**src/rtl/reduce_hybrid_param.sv**
```systemverilog
// Hybrid reducer: a parallel operator tree folds LANES words per beat, then an accumulator folds BEATS beats per frame.
// Optional macro REDUCE_TREE_PIPE_EN adds a register stage between the tree and the accumulator.
module reduce_hybrid_param #(
    parameter int WIDTH = 16,
    parameter int LANES = 2,
    parameter int BEATS = 4
) (
    input  logic                     CLK,
    input  logic                     RESETN,
    input  logic [LANES*WIDTH-1:0]   I,
    input  logic                     WE,
    input  logic [1:0]               OP,
    input  logic                     CLR,
    output logic [WIDTH-1:0]         O,
    output logic                     V,
    output logic                     BUSY
);

    localparam logic [1:0] OP_ADD = 2'd0;
    localparam logic [1:0] OP_MAX = 2'd1;
    localparam logic [1:0] OP_MIN = 2'd2;
    localparam logic [1:0] OP_XOR = 2'd3;

    localparam int P  = 1 << $clog2(LANES);
    localparam int CW = (BEATS > 1) ? $clog2(BEATS) : 1;
    localparam logic [CW-1:0] LASTCNT = CW'(BEATS - 1);

    function automatic logic [WIDTH-1:0] combine(input logic [WIDTH-1:0] a,
                                                 input logic [WIDTH-1:0] b,
                                                 input logic [1:0]       op);
        logic [WIDTH-1:0] r;
        case (op)
            OP_ADD:  r = a + b;
            OP_MAX:  r = (a > b) ? a : b;
            OP_MIN:  r = (a < b) ? a : b;
            OP_XOR:  r = a ^ b;
            default: r = a ^ b;
        endcase
        return r;
    endfunction

    function automatic logic [WIDTH-1:0] identity(input logic [1:0] op);
        return (op == OP_MIN) ? {WIDTH{1'b1}} : {WIDTH{1'b0}};
    endfunction

    // Unused leaves of the power-of-2 tree hold the operator identity so padding never changes the result.
    function automatic logic [WIDTH-1:0] treeReduce(input logic [LANES*WIDTH-1:0] data,
                                                    input logic [1:0]             op);
        logic [WIDTH-1:0] node [P];
        for (int k = 0; k < P; k++) begin
            if (k < LANES) node[k] = data[k*WIDTH +: WIDTH];
            else           node[k] = identity(op);
        end
        for (int span = P; span > 1; span = span / 2) begin
            for (int j = 0; j < span / 2; j++) begin
                node[j] = combine(node[2*j], node[2*j+1], op);
            end
        end
        return node[0];
    endfunction

    logic [CW-1:0]    cnt_q, cnt_d;
    logic [1:0]       op_q, op_d;
    logic [WIDTH-1:0] acc_q, acc_d;
    logic [WIDTH-1:0] o_q, o_d;
    logic             v_q, v_d;

    logic             beatFirst, beatLast, accept;
    logic [1:0]       treeOp;
    logic [WIDTH-1:0] beatVal;

    assign beatFirst = (cnt_q == '0);
    assign beatLast  = (cnt_q == LASTCNT);
    assign accept    = WE && !CLR;
    assign treeOp    = beatFirst ? OP : op_q;
    assign beatVal   = treeReduce(I, treeOp);

    always_comb begin
        cnt_d = cnt_q;
        op_d  = op_q;
        if (CLR) begin
            cnt_d = '0;
        end else if (WE) begin
            if (beatFirst) op_d = OP;
            cnt_d = beatLast ? '0 : cnt_q + CW'(1);
        end
    end

    logic             stValid, stFirst, stLast;
    logic [WIDTH-1:0] stVal;
    logic [1:0]       stOp;

`ifdef REDUCE_TREE_PIPE_EN
    logic             pipeValid_q, pipeFirst_q, pipeLast_q;
    logic [WIDTH-1:0] pipeVal_q;
    logic [1:0]       pipeOp_q;

    always_ff @(posedge CLK or negedge RESETN) begin
        if (!RESETN) begin
            pipeValid_q <= 1'b0;
            pipeFirst_q <= 1'b0;
            pipeLast_q  <= 1'b0;
            pipeVal_q   <= '0;
            pipeOp_q    <= OP_ADD;
        end else begin
            pipeValid_q <= accept;
            pipeFirst_q <= beatFirst;
            pipeLast_q  <= beatLast;
            pipeVal_q   <= beatVal;
            pipeOp_q    <= treeOp;
        end
    end

    assign stValid = pipeValid_q;
    assign stFirst = pipeFirst_q;
    assign stLast  = pipeLast_q;
    assign stVal   = pipeVal_q;
    assign stOp    = pipeOp_q;
`else
    assign stValid = accept;
    assign stFirst = beatFirst;
    assign stLast  = beatLast;
    assign stVal   = beatVal;
    assign stOp    = op_q;
`endif

    logic             accFire;
    logic [WIDTH-1:0] accNext;

    // CLR also suppresses whatever beat reaches the accumulator this cycle, including a pipelined one.
    assign accFire = stValid && !CLR;
    assign accNext = stFirst ? stVal : combine(acc_q, stVal, stOp);

    always_comb begin
        acc_d = acc_q;
        o_d   = o_q;
        v_d   = 1'b0;
        if (accFire) begin
            acc_d = accNext;
            if (stLast) begin
                o_d = accNext;
                v_d = 1'b1;
            end
        end
    end

    always_ff @(posedge CLK or negedge RESETN) begin
        if (!RESETN) begin
            cnt_q <= '0;
            op_q  <= OP_ADD;
            acc_q <= '0;
            o_q   <= '0;
            v_q   <= 1'b0;
        end else begin
            cnt_q <= cnt_d;
            op_q  <= op_d;
            acc_q <= acc_d;
            o_q   <= o_d;
            v_q   <= v_d;
        end
    end

    assign O    = o_q;
    assign V    = v_q;
    assign BUSY = (cnt_q != '0);

endmodule

```
**config.mk**
```make
export PLATFORM = asap7
export DESIGN_NAME = reduce_hybrid_param
export DESIGN_NICKNAME = d
export VERILOG_FILES = /design/src/rtl/reduce_hybrid_param.sv
export SDC_FILE = /design/constraint.sdc
export NUM_CORES = 1
export LEC_CHECK = 0
export BUFFER_PORTS_ARGS = -buffer_cell BUFx2_ASAP7_75t_R
export CORE_MARGIN = 1
export CORE_UTILIZATION = 60
export CORNER = BC
export DETAILED_ROUTE_END_ITERATION = 16
export PLACE_DENSITY_LB_ADDON = 0.1
export SLEW_MARGIN = 10
export SYNTH_ARGS = -nofsm -noshare
export SYNTH_HDL_FRONTEND = slang
export SYNTH_SLANG_ARGS = --single-unit
```
**constraint.sdc**
```tcl
# times in ps, capacitances in fF
create_clock -name CLK -period 650 [get_ports CLK]
set_clock_uncertainty 20 [all_clocks]
set_input_delay 97.5 -clock CLK [delete_from_list [all_inputs] [get_ports CLK]]
set_output_delay 97.5 -clock CLK [all_outputs]
set_load 2 [all_outputs]
```
==> Yosys cells after proc, flatten, opt, wreduce, memory -nomap -nowiden <==
Cells that the tools add are included.
W data, S select, Z words.
{ "classes": {"n_bitwise": 3, "n_eq_ne": 7, "n_reduce_logical": 10, "magnitude_cmp": 4, "n_addsub": 3, "muxes": 13} }
{ "op_table": {"columns": ["op", "n"], "rows": [
  ["$pmux W16 S4", 2],
  ["$mux W16", 5],
  ["$add A16 B16 Y16", 2],
  ["$gt A16 B16 Y1", 2],
  ["$lt A16 B16 Y1", 2],
  ["$xor A16 B16 Y16", 2],
  ["$eq A2 B2 Y1 const B", 5],
  ["$mux W2", 4],
  ["$logic_not A2 Y1", 3],
  ["$eq A2 B1 Y1 const B", 2],
  ["$reduce_and A2 Y1", 2],
  ["$reduce_bool A2 Y1", 2],
  ["$add A2 B1 Y2 const B", 1],
  ["$logic_and A1 B1 Y1", 2],
  ["$mux W1", 2],
  ["$logic_not A1 Y1", 1],
  ["$not A1 Y1", 1]
]} }
{ "totals": {"ff_bits": 37, "word_cells": 45, "in_bits": 38} }

==> Longest topological paths before layout <==
Gate-level depths: netlist of the first run.
{ "depth": {"ltp_word": 8, "mapped_depth": 25, "ltp_nobuf": 21} }

==> Worst setup path before layout of the first run <==
OpenSTA, ideal clock, no wires.
{ "synth_timing": {"kind": "input -> register", "startpoint": "input port I[10]", "endpoint": "register o_q[14], in the netlist O[14]", "setup_slack_ps": 15.2, "stages": 25, "setup_time_ps": 14.8, "required_ps": 615.2, "path_buffers": 4, "t_arrival_ps": 600.0, "path_cell_list": "BUFx2 -> XOR2x2 -> NOR2x1 -> AO32x1 -> AO211x2 -> BUFx3 -> AO21x1 -> BUFx3 -> AO211x2 -> OA211x2 -> BUFx2 -> NAND2x1 -> INVx1 -> FAx1 -> INVx1 -> OA221x2 -> OA211x2 -> OR5x1 -> AO31x2 -> OAI22x1 -> AOI221x1 -> OR4x1 -> OAI21x1 -> AND2x2 -> AO22x1"} }
{ "synth_between": {"elab_chain_cells": 7} }
{ "synth_lines": {"columns": ["element", "line", "text"], "rows": [
  ["start: declaration", "10", "input logic [LANES*WIDTH-1:0] I,"],
  ["$lt A16 B16 Y1 / $gt A16 B16 Y1 (equally long branches)", "35, 34", null],
  ["$mux W16 (on tied branches)", "35, 34", null],
  ["$pmux W16 S4 (*)", "32", "case (op)"],
  ["$lt A16 B16 Y1 / $gt A16 B16 Y1 (equally long branches)", "35, 34", null],
  ["$mux W16 (on tied branches)", "35, 34", null],
  ["$pmux W16 S4", "32", null],
  ["$mux W16 (*)", "132", "assign accNext = stFirst ? stVal : combine(acc_q, stVal, stOp);"],
  ["end signal: assignment", "152", "o_q <= '0;"],
  ["end signal: assignment", "158", "o_q <= o_d;"],
  ["end: declaration", "65", "logic [WIDTH-1:0] o_q, o_d;"]
]} }
Every way passes the cells marked *; elsewhere a longest branch is shown, timed or not.
A chain may end at the register's enable or synchronous reset.

==> Final worst setup path of the first run <==
{ "layout_timing": {"startpoint": "input port I[29]", "endpoint": "register o_q[14], in the netlist O[14]"} }
The elaborated chain is that of the path after synthesis.

==> impl_results.md, run 1 <==
* Critical Path Start Type: input pin
* Hpwl dp at 1790 um
* Critical Path Start: I[29]
* Ys flop type: DFFASRHQNx1
* R2R setup slack at 74 ps
* Post-cts sizing count at 0
* Vias in the first global route at 6975
* R2r startpoint: cnt_q[1]$_DFFE_PN0P_
* Nets at a little over 900
* Worst Path Arrival at between 500 and 600 ps
* CTS Sinks at 37
* Clock root buffer master: BUFx4
* Final WL at 2200 um
* Worst r2r dst: O[13]$_DFFE_PN0P_
* Via count at 7847
* Setup total negative slack at 0 ps
* Fmax achieved at 1700 MHz
* Worst min-delay path endpoint: O[15]$_DFFE_PN0P_
* CTS tree: built
* Vias per inst at 8.17
* DR WL M3 at around 1200 um
* Slew Limit Fails at 0
* Tmin final at 589 ps
* Crit end category: flip-flop
* Hold Buf Count CTS at 0
* Max-capacitance violation count at 0
* Flops & latches, synth at 37
* Die width at 14.6 um
* Multi-input gate area at 72.8 sq um
* Antenna cell count at 0
* Post-synthesis sequential area ratio at 0.146
* VDD IR max at 2.03 mV
* Remaining antenna violation count at 0
* Total gr overflow at 0
* CP Data Required Time at 658 ps
* Drc violations at 0
* Postcts setup bufs at 0
* Worst setup path class: in -> reg
* Worst Hold Class: reg -> reg
* R2R cell count at 18
* Final hold vios at 0
* Initial Util at 0.614
* # rows at 46
* Initial DRC count at about 270
* Clock slew at reported path FFs at 17 ps
* Post-Syn Area at 96.0 sq um
* First-pass iteration count of the detailed router at 4
* Cts bufs inserted at 5
* Die ar. at 215 sq um
* First-pass GRT wire length at 3490 um
* Wire length per cell at 2.29 um
* LEAKAGE at approximately 0.059 uW
* Yosys cell types at 48
* Maximum fanout along the worst path at 9
* Worst skew pair latency at approximately 42 ps
* P&R area growth vs syn at 5.71%
* Worst hold path depth at 2
* FF+latch area at 14.0 sq um
* Share of layout cells above drive strength 1 at 0.372
* Final Hold Slack at 28.9 ps
* Total GRT Usage at 0.125
* # IOs at 56
* Final GP Congestion at 0.602
* Largest net degree at the start of global routing at 38
* Period utilization at 0.907
* Longest Clk Path Bufs at 2
* RSZ-0062 raised after global routing: no
* Mean Syn Cell Area at 0.118 sq um
* Port bufs at 55
* Pwr/cell area at 9540 nW/um^2
* Status: complete, no violations
* Hold path start: O[15]$_DFFE_PN0P_
* M4 wire length at between 200 and 250 um
* H-tree Lvls at 2
* Vert. Die Dim at 14.6 um
* Wire length on M2 at slightly below 800 um
* Least-Margin Pin Slew at between 100 and 150 ps
* Number of fill cells at 881
* Post-synth ARST share at 1.00
* Endpoints failing setup at 0
* Synth warn at 1
* Max transition margin at 0.585
* Core Area at 156 sq um
* Post-Syn Instances at 816
-- logic make-up after synthesis --
kind of cell	after synthesis	synth area share
compound gates	311	0.408
xor+xnor	45	0.0755
fa+ha+maj	21	0.0310
buf+inv	151	0.0955
flops	37	0.146
other cells	1	0.000456
simple gates	250	0.243
-- sequential cells by signal (all words and copies together) (netlist names) --
name	count
O	16
V	1
acc_q	16
cnt_q	2
op_q	2
-- where the power goes --
part / switching (uW) / internal [uW] / leakage (uW)
logic: 383 / 353 / 0.0535
clock network: 27.4 / 41.0 / 0.000881
registers: 42.0 / 122 / 0.00452
-- critical path, cell delays in order --
cell and delay (ps):
BUFx2 21, XNOR2x1 25, AND4x2 33, AND5x2 36, AND2x2 26, AOI211x1 17
AO211x2 19, OA211x2 34, NAND2x1 16, INVx1 11, FAx1 17, INVx1 14
OA221x2 30, OA211x2 23, OR5x1 36, AO31x2 18, OAI22x1 17, AOI221x1 27
OR4x1 32, OAI21x1 8, AND2x2 16, AO22x1 16
-- cell usage after synthesis, drive strengths merged, types with 10 or more instances --
cell / instances / area (sq um)
AOI211: 20 / 3.50
XNOR2: 31 / 5.00
XOR2: 14 / 2.25
OA211: 24 / 2.80
OA21: 45 / 4.59
AND2: 57 / 5.04
AO21: 73 / 6.40
NAND2: 59 / 5.16
NOR2: 29 / 2.54
INV: 86 / 3.76
AOI21: 39 / 4.55
AND4: 10 / 1.05
OAI22: 13 / 1.90
OR3: 21 / 1.84
OAI21: 17 / 1.98
OR2: 21 / 1.84
MAJ: 18 / 2.36
AND3: 28 / 2.45
BUF: 65 / 5.41
AOI22: 12 / 1.75
AO32: 11 / 1.28
AO22: 12 / 1.57
DFFASRHQN: 37 / 14.0
-- stage by stage --
stage	instance area, sq um	power [uW]	setup WS [ps]	std cells	util
global route	101	1000	49.3	960	0.649
global placement	100	887	27.3	952	0.643
detailed placement	100	895	21.1	952	0.643
CTS	101	964	64.1	960	0.649
floorplan	97.6	822	15.2	852	-
finish	101	968	60.6	960	0.649
-- area by class of cell --
class / instances / share of cell area
multi-input combinational: 627 / 0.717
sequential: 37 / 0.138
timing repair buffer: 73 / 0.0550
inverter: 86 / 0.0371
tap: 92 / 0.0264
tie: 37 / 0.0159
clock buffer: 8 / 0.0103
-- metal layers --
layer	global-route usage	up-vias	part of all wire
M1	-	2965	-
M2	0.287	4343	0.36
M3	0.278	497	0.53
M4	0.0136	42	0.094
M5	0.0192	0	0.016
M6	0	0	0
M7	0	-	0
-- layout by cell type, fill, tap and decap left out, types with 5 or more instances in the layout --
master,instances
AND2x2,56
AND3x1,28
AND4x1,8
AO211x2,9
AO21x1,72
AO221x1,6
AO22x1,12
AO32x1,11
AOI211x1,20
AOI21x1,39
AOI221x1,9
AOI22x1,12
BUFx2,56
BUFx3,18
BUFx4,5
DFFASRHQNx1,37
INVx1,86
MAJx2,18
NAND2x1,59
NAND3x1,8
NOR2x1,29
OA211x2,24
OA21x2,45
OA22x2,5
OA31x2,9
OAI21x1,17
OAI22x1,13
OR2x2,21
OR3x1,21
OR4x1,9
TIEHIx1,37
XNOR2x2,29
XOR2x2,14
-- worst max path at each step --
stage,to
after floorplan,O[14]$_DFFE_PN0P_
after global placement,O[14]$_DFFE_PN0P_
after detailed placement,O[14]$_DFFE_PN0P_
after CTS,O[14]$_DFFE_PN0P_
after global routing,O[14]$_DFFE_PN0P_
final,O[14]$_DFFE_PN0P_
(Power assumes the default switching activity.)
==> run 2, diff against run 1 <==
BUFFER_PORTS_ARGS = -buffer_cell BUFx4_ASAP7_75t_R   (was -buffer_cell BUFx2_ASAP7_75t_R)
CORE_UTILIZATION = 50   (was 60)
==> impl_results.md, run 2 (synthesis results as in run 1) <==
* Largest net degree at the start of global routing at 38
* Status: complete, no violations
* Initial Util at 0.504
* Initial DRC count at 195
* Worst skew pair latency at approximately 42 ps
* R2R setup slack at 65 ps
* Postcts setup bufs at 0
* Core Area at around 190 sq um
* Most frequent cells in the layout: 86 x INVx1, 72 x AO21x1, 60 x BUFx4
* Critical Path Start Type: flip-flop
* Number of cells after detailed placement at just under 1000
* VDD IR max at around 2.2 mV
* Vias per inst at just over 8
* Hold path start: O[3]$_DFFE_PN0P_
* Cts bufs inserted at 5
* H-tree Lvls at 2
* Setup total negative slack at 0 ps
* M4 wire length at 208 um
* Period utilization at 0.899
* Maximum fanout along the worst path at 18
* Worst setup path class: reg -> reg
* LEAKAGE at 0.0608 uW
* Via count at ~8000
* Port bufs at 55
* Total gr overflow at 0
* Crit end category: flip-flop
* Nets at 909
* Die ar. at 251 sq um
* Longest Clk Path Bufs at 2
* Worst r2r dst: O[13]$_DFFE_PN0P_
* Pre-CTS WS at 27.3 ps
* Final worst setup slack at 65.4 ps
* Remaining antenna violation count at 0
* Commonest non-fill, non-tap cell in the layout: INVx1
* R2R cell count at 16
* Clock root buffer master: BUFx4
* Die width at 15.9 um
* Vert. Die Dim at 15.9 um
* Tmin final at 585 ps
* Final GP Congestion at 0.566
* Wire length on M2 at 869 um
* Pwr/cell area at 9390 nW/um^2
* CP Data Required Time at 657 ps
* Post-layout util at 0.542
* Drc violations at 0
* Wire length per cell at 2.39 um
* Worst Path Arrival at 592 ps
* Worst hold path depth at 2
* First-pass iteration count of the detailed router at 4
* CTS Sinks at 37
* # IOs at 56
* Worst Hold Class: reg -> reg
* # rows at 51
* Max transition margin at 0.598
* P&R area growth vs syn at 7.47%
* Fin cells at 970
* Endpoints failing setup at 0
* Post-cts sizing count at 0
* Total power at 969 uW
* DR WL M3 at ~1200 um
* Final hold vios at 0
* First-pass GRT wire length at 3590 um
* Fmax achieved at 1710 MHz
* Max-capacitance violation count at 0
* Antenna cell count at 0
* Slew Limit Fails at 0
* Worst min-delay path endpoint: O[3]$_DFFE_PN0P_
* Hold Buf Count CTS at 0
* CTS tree: built
* Final WL at 2320 um
* Clock slew at reported path FFs at approximately 18 ps
* Total GRT Usage at 0.111
* R2r startpoint: cnt_q[1]$_DFFE_PN0P_
* Vias in the first global route at slightly above 7000
* Share of layout cells above drive strength 1 at 0.372
* RSZ-0062 raised after global routing: no
* Hpwl dp at ~1800 um
* Least-Margin Pin Slew at 129 ps
run 2: cell count changes in the layout (fill, tap and decap cells not counted):
cell    previous run  this run
BUFx12             2         0
BUFx4              5        60
BUFx3             18        19
BUFx8              0         1
BUFx2             56         1
run 2: metrics by stage:
stage	hold WS, ps	cell area, sq um
2_1_floorplan	26.9	97.6
3_3_place_gp	28.1	102
3_5_place_dp	28.4	102
4_1_cts	28.8	103
5_1_grt	29.7	103
6_report	28.5	103
run 2: power by group:
part / internal, uW / total (uW) / switching, uW
Clock: 27.3 / 55.4 / 28.1
Sequential: 122 / 164 / 42.2
Combinational: 366 / 749 / 383
run 2: final cells by class:
| type | instances | area, sq um |
|---|---|---|
| Clock buffer | 7 | 0.758 |
| Fill cell | 1058 | 87.2 |
| Tap cell | 102 | 2.97 |
| Sequential cell | 37 | 14.0 |
| Timing Repair Buffer | 74 | 7.28 |
| Multi-Input combinational cell | 627 | 72.8 |
| Inverter | 86 | 3.76 |
| Tie cell | 37 | 1.62 |
run 2: worst max-delay path by stage:
| stage | from | end | slack (ps) |
|---|---|---|---|
| global route | I[0] | O[13]$_DFFE_PN0P_ | 52 |
| floorplan | I[10] | O[14]$_DFFE_PN0P_ | 15 |
| detailed placement | I[0] | O[13]$_DFFE_PN0P_ | 27 |
| CTS | I[0] | O[13]$_DFFE_PN0P_ | 70 |
| global placement | I[0] | O[13]$_DFFE_PN0P_ | 31 |
| finish | cnt_q[1]$_DFFE_PN0P_ | O[13]$_DFFE_PN0P_ | 65 |
run 2: critical path, stage by stage, from the launching register on:
cell and delay (ps):
DFFASRHQNx1 67, AND2x2 45, OA21x2 45, NAND2x1 36
BUFx3 33, OAI22x1 16, AOI22x1 22, AND4x1 40
AND2x2 28, OAI21x1 11, OR4x1 32, OA21x2 27
AO21x1 20, OA21x2 28, AO33x2 37, OA211x2 30
AOI21x1 10
run 2: layer usage:
layer | part of all wire | track usage | vias to the layer above
M5 | 0.022 | 0.0213 | 0
M4 | 0.090 | 0.0154 | 47
M6 | 0 | 0 | 0
M1 | - | - | 2967
M3 | 0.51 | 0.235 | 500
M7 | 0 | 0 | -
M2 | 0.38 | 0.262 | 4475
==> run 3, diff against run 2 <==
clock period = 590 ps   (was 650 ps; I/O delays follow)
==> impl_results.md, run 3 (synthesis results as in run 1) <==
* Core Area at around 190 sq um
* RSZ-0062 raised after global routing: no
* H-tree Lvls at 2
* Hold Buf Count CTS at 0
* Vias in the first global route at 7183
* Total power at between 1000 and 1500 uW
* Combinational share of power at 0.782
* Initial DRC count at 152
* Die width at 15.9 um
* Commonest non-fill, non-tap cell in the layout: INVx1
* Max transition margin at 0.590
* Pwr/cell area at 10200 nW/um^2
* Die ar. at approximately 250 sq um
* Via count at between 7000 and 8000
* Worst path top cell family by delay: compound AO/OA/AOI/OAI gates
* Vert. Die Dim at 15.9 um
* Remaining antenna violation count at 0
* P&R area growth vs syn at 10.1%
* Initial Util at 0.504
* Cts bufs inserted at 5
* Final WL at 2300 um
* Switch share at 0.464
* CTS tree: built
* Share of layout cells above drive strength 1 at 0.395
* First-pass GRT wire length at around 3600 um
* Worst setup path class: in -> reg
* Multi-input gate area at 72.8 sq um
* Crit path buf inv count at 2
* Sequential share of power at 0.166
* Endpoints failing setup at 0
* Total gr overflow at 0
* Drc violations at 0
* Total GRT Usage at 0.111
* Antenna cell count at 0
* Clock share of power at 0.053
* Worst path most repeated cell: OA21x2
* Largest net degree at the start of global routing at 38
* Longest Clk Path Bufs at 2
* Critical Path Start Type: input pin
* Design area at 106 sq um
* Critical path cell sequence: BUFx4 -> AND2x2 -> FAx1 -> INVx1 -> FAx1 -> MAJx2 -> AO211x2 -> AO21x1 -> AOI22x1 -> OA21x2 -> XOR2x2 -> AOI221x1 -> XNOR2x2 -> OR4x1 -> OR4x1 -> OA21x2 -> AO21x1 -> OA21x2 -> AO33x2 -> OA211x2 -> AOI21x1
* LEAKAGE at 0.0630 uW
* VDD IR max at around 2.4 mV
* # rows at ~50
* Least-Margin Pin Slew at between 100 and 150 ps
* CP Data Required Time at around 600 ps
* Most frequent cells in the layout: 85 x INVx1, 71 x AO21x1, 60 x BUFx4
* Vias per inst at around 7.9
* Worst Hold Class: reg -> reg
* Worst Path Arrival at between 500 and 600 ps
* Status: complete, no violations
* Area post-placement at approximately 100 sq um
* Clock root buffer master: BUFx4
* Internal power at 580 uW
* Period utilization at 0.941
* Slowest-stage cell, CP: AO33x2
* Postcts setup bufs at 0
* Max-capacitance violation count at 0
* Number of fill cells at 1071
* Wire length per cell at approximately 2.3 um
* # IOs at 56
* Maximum fanout along the worst path at 10
* NetSw at 503 uW
* First-pass iteration count of the detailed router at 4
* FF+latch area at 14.0 sq um
* Hpwl dp at 1870 um
* Final hold vios at 0
* Clock slew at reported path FFs at roughly 17 ps
* Tmin final at 555 ps
* CTS Sinks at 37
* Nets at between 900 and 1000
* Port bufs at 55
* Post-cts sizing count at 0
* Fmax achieved at 1800 MHz
* Slew Limit Fails at 0
* Crit end category: flip-flop
* Worst skew pair latency at 42 ps
* Final GP Congestion at 0.555
* Max incr delay on CP at 34 ps
## run 3: path summary, 6_finish.rpt
| check | from | to | slack, ps | cells past startpoint |
|---|---|---|---|---|
| hold / removal | O[15]$_DFFE_PN0P_ | O[15]$_DFFE_PN0P_ | 28 | 2 |
| hold reg to reg | O[15]$_DFFE_PN0P_ | O[15]$_DFFE_PN0P_ | 28 | 2 |
| setup reg to reg | cnt_q[1]$_DFFE_PN0P_ | O[13]$_DFFE_PN0P_ | 60 | 17 |
| max in group asynchronous | RESETN | acc_q[10]$_DFFE_PN0P_ | 492 | 1 |
| setup / recovery | I[0] | O[13]$_DFFE_PN0P_ | 35 | 21 |
| min in group asynchronous | RESETN | V$_DFF_PN0_ | 34 | 1 |
## run 3: area by class of cell
| class | instances | area share |
|---|---|---|
| clock inverter | 1 | 0.000828 |
| inverter | 86 | 0.0357 |
| multi-input combinational | 627 | 0.689 |
| tap | 102 | 0.0281 |
| timing repair buffer | 101 | 0.0918 |
| sequential | 37 | 0.133 |
| tie | 37 | 0.0153 |
| clock buffer | 7 | 0.00621 |
## run 3: worst reg2reg max path, delay by kind of cell, from the launching register on
family           cells  stage delay (ps)
AO/OA/AOI/OAI       12              273
XOR/XNOR             1               33
flip-flops           1               44
AND/OR/NAND/NOR      4              146
## run 3: routing by layer
layer,track usage,wire [um],up-vias
M3,0.250,1230,476
M7,0,0,-
M2,0.250,829,4313
M1,-,-,3021
M5,0.0182,41,0
M6,0,0,0
M4,0.0121,201,44
## run 3: stage by stage
| stage | util | setup TNS [ps] | setup WS (ps) | hold slack, ps | std cells |
|---|---|---|---|---|---|
| after floorplan | - | -0.131 | -0.131 | 26.9 | 852 |
| after global placement | 0.551 | 0 | 3.31 | 28.1 | 990 |
| after detailed placement | 0.551 | -7.75 | -3.89 | 28.5 | 990 |
| after CTS | 0.555 | 0 | 38.7 | 28.8 | 998 |
| after global routing | 0.555 | 0 | 24.2 | 30.7 | 998 |
| final | 0.555 | 0 | 34.8 | 28.1 | 998 |
## run 3: power groups by stage
| stage | clock, uW | combinational, uW | sequential, uW |
|---|---|---|---|
| 2_1_floorplan | 0 | 750 | 160 |
| 6_report | 57.0 | 846 | 179 |
| 3_5_place_dp | 0 | 843 | 180 |
| 4_1_cts | 57.8 | 844 | 179 |
| 3_3_place_gp | 0 | 836 | 181 |
| 5_1_grt | 60.4 | 878 | 182 |
